`config.mk`:
```
export PLATFORM = ihp-sg13g2
export DESIGN_NAME = fp_norm_shift_pipe
export DESIGN_NICKNAME = d
export VERILOG_FILES = /design/src/rtl/fp_norm_shift_pipe.sv
export SDC_FILE = /design/constraint.sdc
export NUM_CORES = 1
export LEC_CHECK = 0
export BUFFER_PORTS_ARGS = -buffer_cell sg13g2_buf_2
export CELL_PAD_IN_SITES_DETAIL_PLACEMENT = 0
export CELL_PAD_IN_SITES_GLOBAL_PLACEMENT = 1
export CORE_AREA = 20 20 149 184
export CTS_BUF_LIST = sg13g2_buf_8 sg13g2_buf_16
export CTS_CLUSTER_SIZE = 7
export DETAILED_ROUTE_END_ITERATION = 8
export DIE_AREA = 0 0 169 204
export PLACE_DENSITY = 0.65
export SETUP_SLACK_MARGIN = 0.05
export SLEW_MARGIN = 25
export SYNTH_ARGS = -nofsm -noshare
export SYNTH_HDL_FRONTEND = slang
export SYNTH_SLANG_ARGS = --single-unit
```
`constraint.sdc`:
```
create_clock -name CLK -period 1.8 [get_ports CLK]
set_clock_uncertainty 0.15 [all_clocks]
set_input_delay 0.27 -clock CLK [delete_from_list [all_inputs] [get_ports CLK]]
set_output_delay 0.27 -clock CLK [all_outputs]
set_load 0.1 [all_outputs]
```
`src/rtl/fp_norm_shift_pipe.sv`:
```
// Two-stage normalisation shifter (coarse x4 then fine 0..3) with valid/ready flow control.
// Define FP_NORM_SHIFT_RIGHT_EN to enable right shifts (in_dir=1) with sticky collection.
module fp_norm_shift_pipe #(
  parameter int W   = 26,
  parameter int SHW = 5
) (
  input  logic           CLK,
  input  logic           RSTn,
  input  logic           in_valid,
  output logic           in_ready,
  input  logic [W-1:0]   in_mant,
  input  logic [SHW-1:0] in_shift,
  input  logic           in_mode,
  input  logic           in_dir,
  output logic           out_valid,
  input  logic           out_ready,
  output logic [W-1:0]   out_mant,
  output logic [SHW-1:0] out_shift,
  output logic           out_zero,
  output logic           out_sticky
);

  if ((2 ** SHW) <= W) begin : g_bad_cfg
    $error("fp_norm_shift_pipe: 2**SHW must exceed W");
  end

  localparam logic [SHW-1:0] W_AMT = SHW'(W);
  localparam logic [W-1:0]   ONES  = {W{1'b1}};

  // Stage registers
  logic           s1_valid, s2_valid;
  logic [W-1:0]   s1_mant, s2_mant;
  logic [1:0]     s1_fine;
  logic [SHW-1:0] s1_shift, s2_shift;
  logic           s2_zero;

  // Flow control: stage 2 advances when empty or drained; stage 1 when it can pass on.
  logic s2_en, s1_load;
  assign s2_en    = !s2_valid || out_ready;
  assign s1_load  = !s1_valid || s2_en;
  assign in_ready = s1_load;

  // Shift amount selection and saturation
  logic [SHW-1:0] lzc, amt, sat_amt, coarse;
  logic           sat;

  // NOTE: every always_comb variable gets a default before any conditional update, so no latch is inferred.
  always_comb begin
    lzc = W_AMT;
    for (int i = 0; i < W; i++) begin
      if (in_mant[i]) lzc = SHW'(W - 1 - i);
    end
  end

  assign amt     = in_mode ? lzc : in_shift;
  assign sat     = (amt >= W_AMT);
  assign sat_amt = sat ? W_AMT : amt;
  assign coarse  = {amt[SHW-1:2], 2'b00};

  // Coarse shift
  logic [W-1:0] c_mant;

`ifdef FP_NORM_SHIFT_RIGHT_EN
  logic dir, c_sticky, s1_dir, s1_sticky, s2_sticky;
  assign dir = in_dir && !in_mode;

  always_comb begin
    c_mant   = in_mant << coarse;
    c_sticky = 1'b0;
    if (dir) begin
      c_mant   = in_mant >> coarse;
      c_sticky = |(in_mant & ~(ONES << coarse));
    end
    if (sat) begin
      c_mant   = '0;
      c_sticky = dir && (|in_mant);
    end
  end
`else
  logic unused_dir;
  assign unused_dir = in_dir;

  always_comb begin
    c_mant = in_mant << coarse;
    if (sat) c_mant = '0;
  end
`endif

  // Fine shift
  logic [W-1:0] f_mant;

`ifdef FP_NORM_SHIFT_RIGHT_EN
  logic f_sticky;
  always_comb begin
    f_mant   = s1_mant << s1_fine;
    f_sticky = s1_sticky;
    if (s1_dir) begin
      f_mant   = s1_mant >> s1_fine;
      f_sticky = s1_sticky || (|(s1_mant & ~(ONES << s1_fine)));
    end
  end
`else
  always_comb f_mant = s1_mant << s1_fine;
`endif

  // NOTE: sequential state uses non-blocking assignments so every register samples pre-edge values.
  always_ff @(posedge CLK or negedge RSTn) begin
    if (!RSTn) begin
      s1_valid <= 1'b0;
      // NOTE: data registers are reset too, because the outputs must read 0 after reset.
      s1_mant  <= '0;
      s1_fine  <= '0;
      s1_shift <= '0;
`ifdef FP_NORM_SHIFT_RIGHT_EN
      s1_dir    <= 1'b0;
      s1_sticky <= 1'b0;
`endif
    end else if (s1_load) begin
      s1_valid <= in_valid;
      if (in_valid) begin
        s1_mant  <= c_mant;
        s1_fine  <= amt[1:0];
        s1_shift <= sat_amt;
`ifdef FP_NORM_SHIFT_RIGHT_EN
        s1_dir    <= dir;
        s1_sticky <= c_sticky;
`endif
      end
    end
  end

  always_ff @(posedge CLK or negedge RSTn) begin
    if (!RSTn) begin
      s2_valid <= 1'b0;
      s2_mant  <= '0;
      s2_shift <= '0;
      s2_zero  <= 1'b0;
`ifdef FP_NORM_SHIFT_RIGHT_EN
      s2_sticky <= 1'b0;
`endif
    end else if (s2_en) begin
      s2_valid <= s1_valid;
      if (s1_valid) begin
        s2_mant  <= f_mant;
        s2_shift <= s1_shift;
        s2_zero  <= (f_mant == '0);
`ifdef FP_NORM_SHIFT_RIGHT_EN
        s2_sticky <= f_sticky;
`endif
      end
    end
  end

  assign out_valid = s2_valid;
  assign out_mant  = s2_mant;
  assign out_shift = s2_shift;
  assign out_zero  = s2_zero;
`ifdef FP_NORM_SHIFT_RIGHT_EN
  assign out_sticky = s2_sticky;
`else
  assign out_sticky = 1'b0;
`endif

endmodule

```
==> reports/qor.yml, run 1 <==
cts:
  path_clk_slew_ns: 0.03
  cts_max_level: 4
  cts-buffers-inserted: 17
  ctsResizeCount: 0
  cts_setup_buffers: 0
  worstSkewPairLatency_ns: 0.29
  cts_sinks: 67
  cts_root_buffer: "buf_8"
  postCtsHoldBufs: 1
  cts_tree: "done"
  cts_buffer_depth: 2
global_route:
  grt_overflow_total: 0
  grt_pass1_vias: 3734
  grt_max_degree: 17
  antenna_found_initial: 0
  grt.total_usage_pct: 6.58
  grt_pass1_wl_mm: 25.1
synth:
  synth_cells: 421
  ys.flop_type: "dfrbpq_1"
  avgSynthCellArea_um2: 17.9
  yosysWarnings: 1
  synth_seq_area_share_pct: 43.6
  synth_seq_cells: 67
  synth_fp_nets: 458
  yosysUniqueCellTypes: 36
  netlist_area_um2: 7530
drt:
  vias: 3539
  routedWlPerCell_um: 28.8
  drt-total-wl_mm: 16.3
  drt_pass1_iterations: 4
  wl_metal3_mm: 6.86
  dr.first_iter.drc_count: 199
  drc_errors: 0
  vias_per_cell: 6.24
  wl_metal4_um: 791
  top_layer: "Metal5"
  postRouteAntennaNets: 0
  wl_metal2_mm: 8.65
placed_design:
  dpl_cell_area_um2: 8400
  gp_congestion: 0.527
  dp_hpwl_mm: 13.6
  port_buffers: 69
run_status:
  status: "finished, violations left"
  violations: "fanout limit"
power_and_ir_drop:
  irDropWorstVdd_mv: 6.00
  total_power_mw: 6.26
  p_per_area_nw_per_um2: 677
  leakage_nw: 751
flow_run:
  maxCapViolCount: 0
setup_path:
  crit_path_cell_trace: "buf_1 > mux2_1 > mux2_1 > nor4_1 > nand4_1 > o21ai_1"
  cp_slowest_cell: "dfrbpq_1"
  slowest_delay_ns: 0.26
  crit_type: "register to register"
  startpoint_type: "register"
  crit_path_end_kind: "register"
  crit_buf_inv: 1
  worstRegToRegCells: 6
  cp.depth: 6
  path_common_cell: "mux2_1"
  crit_required_ns: 1.81
  cpLargestDelayFamily: "multiplexers"
  regToRegSetupSlack_ns: 0.21
  critPathMaxFanout: 8
  worstPathArrival_ns: 1.61
floorplan:
  initial_utilization_pct: 36.9
  die_h_um: 204
  die_w_um: 169
  pin_count: 72
  core_area_um2: 20400
  rows: 42
  die_area_um2: 34500
  n_tap_cell: 0
timing:
  fmax_ghz: 0.627
  setup_tns_ns: 0
  relSlewSlack_pct: 88.7
  hold_viol: 0
  tightest_slew_ns: 0.284
  maxSlewViolCount: 0
  drv_fanout: 1
  period_minus_slack_ns: 1.59
  setup_viol: 0
  fin_crit_sh_pct: 88.6
  rsz0062_at_grt: "false"
final_layout:
  diodes: 0
  drive_gt1_share_pct: 21.5
  final_area_um2: 9250
  layout-area-overhead-vs-synth_pct: 22.9
  fin_nets: 591
  finish.utilization_pct: 45.3
min_path:
  min_path_type: "input port to asynchronous set/reset pin"
## worst register-to-register path: stages, from the launching register on
cell      delay [ns]
dfrbpq_1        0.26
buf_1           0.21
mux2_1          0.22
mux2_1          0.18
nor4_1          0.19
nand4_1         0.15
o21ai_1         0.11
## report_power, final
group          total (mW)  switching (mW)  internal, mW
Combinational        1.79            1.23         0.559
Clock                1.89           0.534          1.35
Sequential           2.59           0.127          2.46
Total                6.26            1.89          4.37
## through the flow
stage / std cells / hold slack (ns) / setup slack, ns
CTS: 567 / 0.0286 / 0.198
floorplan: 421 / 0.113 / -0.209
finish: 567 / 0.0487 / 0.206
global route: 567 / 0.0247 / 0.0772
global placement: 534 / 0.125 / -0.0149
detailed placement: 534 / 0.129 / -0.0280
## routing by layer
metal	vias to the layer above	global-route usage, %
Metal2	1585	17.3
Metal4	4	0.0921
Metal1	1850	-
Metal3	100	9.78
Metal5	-	0
## flip-flops by register name (all words and copies together), names as in the netlist
| name | count |
|---|---|
| s1_mant | 26 |
| s1_shift | 5 |
| out_shift | 5 |
| out_mant | 26 |
| out_zero | 1 |
| s1_fine | 2 |
| s1_valid | 1 |
| out_valid | 1 |
## Yosys cell counts (6+ instances only)
cell      instances  area, um2
a21o_1           18        229
a21oi_1          15        136
a221oi_1         11        160
a22oi_1          23        250
and2_1           13        118
buf_1            16        116
dfrbpq_1         67       3280
inv_1            22        120
mux2_1           77       1400
mux2_2            7        140
nand2_1          22        160
nand2b_1          9       81.6
nor2_1           26        189
nor3_1            8       72.6
nor4_1            8       87.1
nor4_2            6        131
o21ai_1          29        263
## cells in the final DEF (no fill, tap or decap), types with 2 or more instances in the layout
cell type  netlist  routed
nand4_1          2       2
a21o_1          18      18
buf_2            4      75
nand2b_1         9       9
inv_1           22      37
nand2_2          1       2
buf_1           16      60
dfrbpq_1        67      66
a21oi_1         15      15
nor2_1          26      25
o21ai_1         29      29
nand2_1         22      21
mux2_2           7       7
mux2_1          77      77
buf_8            4       4
nor4_2           6       6
nand3_1          5       5
nor4_1           8       8
nor2_2           3       4
or2_1            5       5
nor3_1           8       8
nor2b_1          5       5
and3_1           2       2
a221oi_1        11      11
buf_4            3       4
buf_16           2      16
a22oi_1         23      23
and2_1          13      13
## cell families after synthesis
group / count (synthesis) / synth area share [%]
AO/OA/AOI/OAI: 96 / 13.8
buffers and inverters: 51 / 6.65
flip-flops: 67 / 43.6
multiplexers: 84 / 20.4
other: 1 / 0.0964
AND/OR/NAND/NOR: 122 / 15.4
## worst paths after layout
path | from | to
min in group CLK | out_ready | out_valid
max reg2reg | s1_fine[0] | out_zero
max in group asynchronous | RSTn | s1_mant[3]
min | RSTn | out_mant[18]
min reg2reg | s1_shift[1] | s1_shift[1]
max | s1_fine[0] | out_zero
## cell type report
class | instances | area [um2]
fillers | 1262 | 11200
multi-input cells | 302 | 3740
flip-flops and latches | 67 | 3280
repair buffers | 143 | 1260
clock buffers | 17 | 749
inverters | 22 | 120
clock inverters | 15 | 81.6
tie cells | 1 | 7.26
Note: power is estimated with default switching activity, not from simulation.
==> inputs of run 2 (changes only) <==
--- a/config.mk
+++ b/config.mk
@@ -8,11 +8,11 @@
 export BUFFER_PORTS_ARGS = -buffer_cell sg13g2_buf_2
 export CELL_PAD_IN_SITES_DETAIL_PLACEMENT = 0
 export CELL_PAD_IN_SITES_GLOBAL_PLACEMENT = 1
-export CORE_AREA = 20 20 149 184
+export CORE_AREA = 24 24 153 188
 export CTS_BUF_LIST = sg13g2_buf_8 sg13g2_buf_16
 export CTS_CLUSTER_SIZE = 7
 export DETAILED_ROUTE_END_ITERATION = 8
-export DIE_AREA = 0 0 169 204
+export DIE_AREA = 0 0 177 212
 export PLACE_DENSITY = 0.65
 export SETUP_SLACK_MARGIN = 0.05
 export SLEW_MARGIN = 25
==> run 2 against run 1 <==
The flow still finishes with violations (fanout limit). Critical path depth is the same. Sequential power about the same. Worst hold slack got worse by 0.0070 ns. Global-route usage decreased by 0.41 points. Register-to-register slack improved by 0.02 ns. Critical endpoint unchanged. Largest cell class unchanged.
==> reports/qor.yml, run 2 (same netlist as run 1, synthesis figures left out) <==
run_status:
  status: "finished, violations left"
  violations: "fanout limit"
setup_path:
  crit_path_end_kind: "register"
  crit_required_ns: 1.81
  worstReg2RegStart: "s1_fine[0]"
  crit_path_cell_trace: "buf_1 > mux2_1 > mux2_1 > nor4_1 > nand3_1 > o21ai_1"
  cp-startpoint: "s1_fine[0]"
  path_common_cell: "mux2_1"
  cp_slowest_cell: "dfrbpq_1"
  startpoint_type: "register"
  critPathMaxFanout: 8
  slowest_delay_ns: 0.25
  worstPathArrival_ns: 1.58
  crit_type: "register to register"
final_layout:
  multiInputGateArea_um2: 3740
  fin_nets: 585
  fill_cells: 1238
  fin_cells: 561
  seq_area_um2: 3280
  mostFrequentLayoutCells: "77 x mux2_1, 77 x buf_2, 66 x dfrbpq_1"
  diodes: 0
  drive_gt1_share_pct: 21.6
  layout-area-overhead-vs-synth_pct: 22.2
  finish.utilization_pct: 45.0
timing:
  setup_viol: 0
  drv_fanout: 1
  fin_crit_sh_pct: 87.3
  rsz0062_at_grt: "false"
  hold_viol: 0
  period_minus_slack_ns: 1.57
  relSlewSlack_pct: 88.1
  maxSlewViolCount: 0
  tightest_slew_ns: 0.299
  fmax_ghz: 0.637
power_and_ir_drop:
  total_power_mw: 6.27
  p_per_area_nw_per_um2: 682
  leakage_nw: 760
  irDropWorstVdd_mv: 8.06
placed_design:
  gp_congestion: 0.512
  dp_cells: 528
  port_buffers: 69
  dp_hpwl_mm: 13.9
cts:
  ctsResizeCount: 0
  cts_setup_buffers: 0
  cts_root_buffer: "buf_8"
  cts_sinks: 67
  cts-buffers-inserted: 17
  worstSkewPairLatency_ns: 0.29
  cts_tree: "done"
  cts_max_level: 4
  cts_buffer_depth: 2
  path_clk_slew_ns: 0.03
  postCtsHoldBufs: 1
drt:
  dr.first_iter.drc_count: 144
  vias: 3509
  vias_per_cell: 6.25
  drt-total-wl_mm: 16.6
  drt_pass1_iterations: 4
  routedWlPerCell_um: 29.6
  drc_errors: 0
  postRouteAntennaNets: 0
flow_run:
  maxCapViolCount: 0
global_route:
  grt_pass1_wl_mm: 25.6
  grt_overflow_total: 0
  grt.total_usage_pct: 6.17
  antenna_found_initial: 0
  grt_pass1_vias: 3715
  grt_max_degree: 17
floorplan:
  pin_count: 72
  die_w_um: 177
  rows: 42
  initial_utilization_pct: 36.9
  n_tap_cell: 0
  die_area_um2: 37500
  core_area_um2: 20400
  die_h_um: 212
min_path:
  hold_path.startpoint: "in_shift[0]"
  min_path_type: "input port to register"
run 2: cell count changes in the layout (fill, tap and decap cells not counted), sizes merged:
cell | before | now
buf | 159 | 153
run 2: final timing paths:
kind / to / slack, ns / cells past startpoint
hold reg to reg: out_zero / 0.14 / 2
max in group asynchronous: s1_mant[18] / 1.03 / 3
setup / recovery: out_zero / 0.23 / 6
hold / removal: s1_fine[0] / 0.04 / 3
setup reg to reg: out_zero / 0.23 / 6
min in group asynchronous: out_mant[24] / 0.10 / 1
run 2: per-layer routing:
metal	share of wire [%]	GRT usage, %	wire length [um]
Metal2	53	15.9	8850
Metal3	43	9.40	7130
Metal4	3.8	0.119	637
Metal5	0.048	0	8
run 2: cell type report:
type,instances,share of cell area (%)
Tie cell,1,0.0789
Timing Repair Buffer,137,13.1
Clock inverter,15,0.888
Inverter,22,1.30
Multi-Input combinational cell,302,40.7
Clock buffer,17,8.15
Sequential cell,67,35.7
run 2: power breakdown:
group / switching (mW) / internal (mW) / total, mW
clock network: 0.539 / 1.35 / 1.89
registers: 0.129 / 2.46 / 2.59
logic: 1.23 / 0.558 / 1.79
total: 1.90 / 4.37 / 6.27
run 2: critical path: cells and delay by family, from the launching register on:
family,cells,cell delay [ns]
AO/OA/AOI/OAI,1,0.11
buffers and inverters,1,0.22
flip-flops,1,0.25
multiplexers,2,0.37
AND/OR/NAND/NOR,2,0.33
run 2: stage by stage:
step	area [um2]	hold WS [ns]	setup TNS [ns]	setup WS [ns]
2_1_floorplan	7630	0.113	-4.56	-0.209
3_3_place_gp	8350	0.133	0	0.0187
3_5_place_dp	8350	0.135	0	0.0109
4_1_cts	9190	0.0251	0	0.227
5_1_grt	9190	0.0258	0	0.116
6_report	9190	0.0417	0	0.229
==> inputs of run 3 (changes only) <==
--- a/config.mk
+++ b/config.mk
@@ -9,7 +9,7 @@
 export CELL_PAD_IN_SITES_DETAIL_PLACEMENT = 0
 export CELL_PAD_IN_SITES_GLOBAL_PLACEMENT = 1
 export CORE_AREA = 24 24 153 188
-export CTS_BUF_LIST = sg13g2_buf_8 sg13g2_buf_16
+export CTS_BUF_LIST = sg13g2_buf_8
 export CTS_CLUSTER_SIZE = 7
 export DETAILED_ROUTE_END_ITERATION = 8
 export DIE_AREA = 0 0 177 212
==> run 3 against run 2 <==
The flow still finishes with violations (fanout limit). Fmax decreased by 0.41%. Utilization decreased by 1.8 points. Sequential cell count unchanged. Critical path depth increased by 2.
==> reports/qor.yml, run 3 (same netlist as run 1, synthesis figures left out) <==
drt:
  postRouteAntennaNets: 0
  wl_metal3_mm: 7.13
  drc_errors: 0
  dr.first_iter.drc_count: 169
  vias: 3512
  routedWlPerCell_um: 30.0
  vias_per_cell: 6.27
  drt_pass1_iterations: 4
  drt-total-wl_mm: 16.8
  wl_metal2_mm: 9.01
  wl_metal4_um: 676
global_route:
  grt_max_degree: 17
  grt.total_usage_pct: 6.19
  grt_pass1_wl_mm: 25.8
  grt_pass1_vias: 3738
  antenna_found_initial: 0
  grt_overflow_total: 0
floorplan:
  die_w_um: 177
  rows: 42
  core_area_um2: 20400
  n_tap_cell: 0
  die_area_um2: 37500
  die_h_um: 212
  initial_utilization_pct: 36.9
  pin_count: 72
min_path:
  hold_depth: 2
  min_path_type: "input port to register"
  hold_path.startpoint: "in_valid"
  whs_endpoint: "s1_valid"
placed_design:
  gp_congestion: 0.512
  port_buffers: 69
  dp_cells: 528
  place_ws_ns: 0.0109
  dpl_cell_area_um2: 8350
  dp_hpwl_mm: 13.9
timing:
  tightest_slew_ns: 0.291
  hold_slack_ns: 0.0648
  period_minus_slack_ns: 1.58
  fin_crit_sh_pct: 87.6
  rsz0062_at_grt: "false"
  setup_viol: 0
  setup_tns_ns: 0
  maxSlewViolCount: 0
  relSlewSlack_pct: 88.4
  drv_fanout: 1
  setup_slack_ns: 0.223
  fmax_ghz: 0.634
  hold_viol: 0
setup_path:
  crit_buf_inv: 2
  crit_type: "register to register"
  slowest_delay_ns: 0.25
  worstRegToRegCells: 8
  cpLargestDelayFamily: "compound AO/OA/AOI/OAI gates"
  worstPathArrival_ns: 1.52
  crit_path_cell_trace: "buf_8 > buf_1 > nor2b_1 > a21oi_1 > a21oi_1 > nor3_1 > nand3_1 > o21ai_1"
  cp.depth: 8
  crit_required_ns: 1.74
  startpoint_type: "register"
  path_common_cell: "a21oi_1"
  worstReg2RegStart: "s1_fine[0]"
  crit_path_end_kind: "register"
  critPathMaxFanout: 7
  r2r-end: "out_zero"
  regToRegSetupSlack_ns: 0.22
  cp_slowest_cell: "dfrbpq_1"
cts:
  cts-buffers-inserted: 17
  cts_max_level: 4
  cts_buffer_depth: 2
  cts_tree: "done"
  cts_setup_buffers: 0
  path_clk_slew_ns: 0.03
  cts_root_buffer: "buf_8"
  worstSkewPairLatency_ns: 0.22
  cts_sinks: 67
  postCtsHoldBufs: 0
  ctsResizeCount: 0
flow_run:
  maxCapViolCount: 0
power_and_ir_drop:
  leakage_nw: 768
  switching_share_pct: 32.5
  seq_power_share_pct: 46.9
  p_int_mw: 3.73
  pwr-share-comb_pct: 32.4
  power_frac_clock_pct: 20.7
  p_per_area_nw_per_um2: 626
  irDropWorstVdd_mv: 8.08
  power.switching_mw: 1.79
final_layout:
  final_area_um2: 8830
  layout-area-overhead-vs-synth_pct: 17.3
  fin_cells: 560
  mostFrequentLayoutCells: "77 x mux2_1, 77 x buf_2, 66 x dfrbpq_1"
  diodes: 0
  fill_cells: 1282
  fin_nets: 584
  drive_gt1_share_pct: 21.6
run_status:
  violations: "fanout limit"
  status: "finished, violations left"
[run 3: cell count changes in the layout (fill, tap and decap cells not counted)]
cell / before / now
buf_16: 16 / 0
buf_8: 5 / 21
dlygate4sd3_1: 1 / 0
[run 3: stage by stage]
step                total power, mW  util [%]
finish                         5.52      43.2
global route                   5.77      43.2
CTS                            5.58      43.2
detailed placement             4.42      40.9
global placement               4.41      40.9
floorplan                      4.00         -
[run 3: how the worst max path moves through the flow]
| stage | start | endpoint |
|---|---|---|
| after floorplan | out_valid | s1_mant[14] |
| after global placement | in_mant[2] | s1_mant[25] |
| after detailed placement | in_mant[7] | s1_mant[25] |
| after CTS | s1_fine[0] | out_zero |
| after global routing | s1_fine[0] | out_zero |
| final | s1_fine[0] | out_zero |
[run 3: power by group through the flow]
stage / clock (mW) / combinational, mW / sequential (mW)
global placement: 0 / 1.80 / 2.61
global route: 1.24 / 1.90 / 2.63
floorplan: 0 / 0.643 / 3.35
detailed placement: 0 / 1.80 / 2.62
finish: 1.14 / 1.79 / 2.59
CTS: 1.17 / 1.81 / 2.60
[run 3: worst register-to-register path: stages, from the launching register on]
cell and delay, ns:
dfrbpq_1 0.25, buf_8 0.12, buf_1 0.13, nor2b_1 0.08
a21oi_1 0.16, a21oi_1 0.14, nor3_1 0.13, nand3_1 0.16
o21ai_1 0.11
[run 3: layer usage]
metal | vias up | track usage (%) | part of all wire, %
Metal1 | 1840 | - | -
Metal2 | 1592 | 16.2 | 54
Metal3 | 80 | 9.23 | 42
Metal4 | 0 | 0.119 | 4.0
Metal5 | - | 0 | 0
[run 3: final cells by class]
cell class                      count  area [um2]  area share (%)
Multi-Input combinational cell    302        3740            42.4
Sequential cell                    67        3280            37.2
Inverter                           22         120            1.36
Clock inverter                     15        81.6           0.925
Timing Repair Buffer              136        1190            13.5
Clock buffer                       17         401            4.54
Tie cell                            1        7.26          0.0822
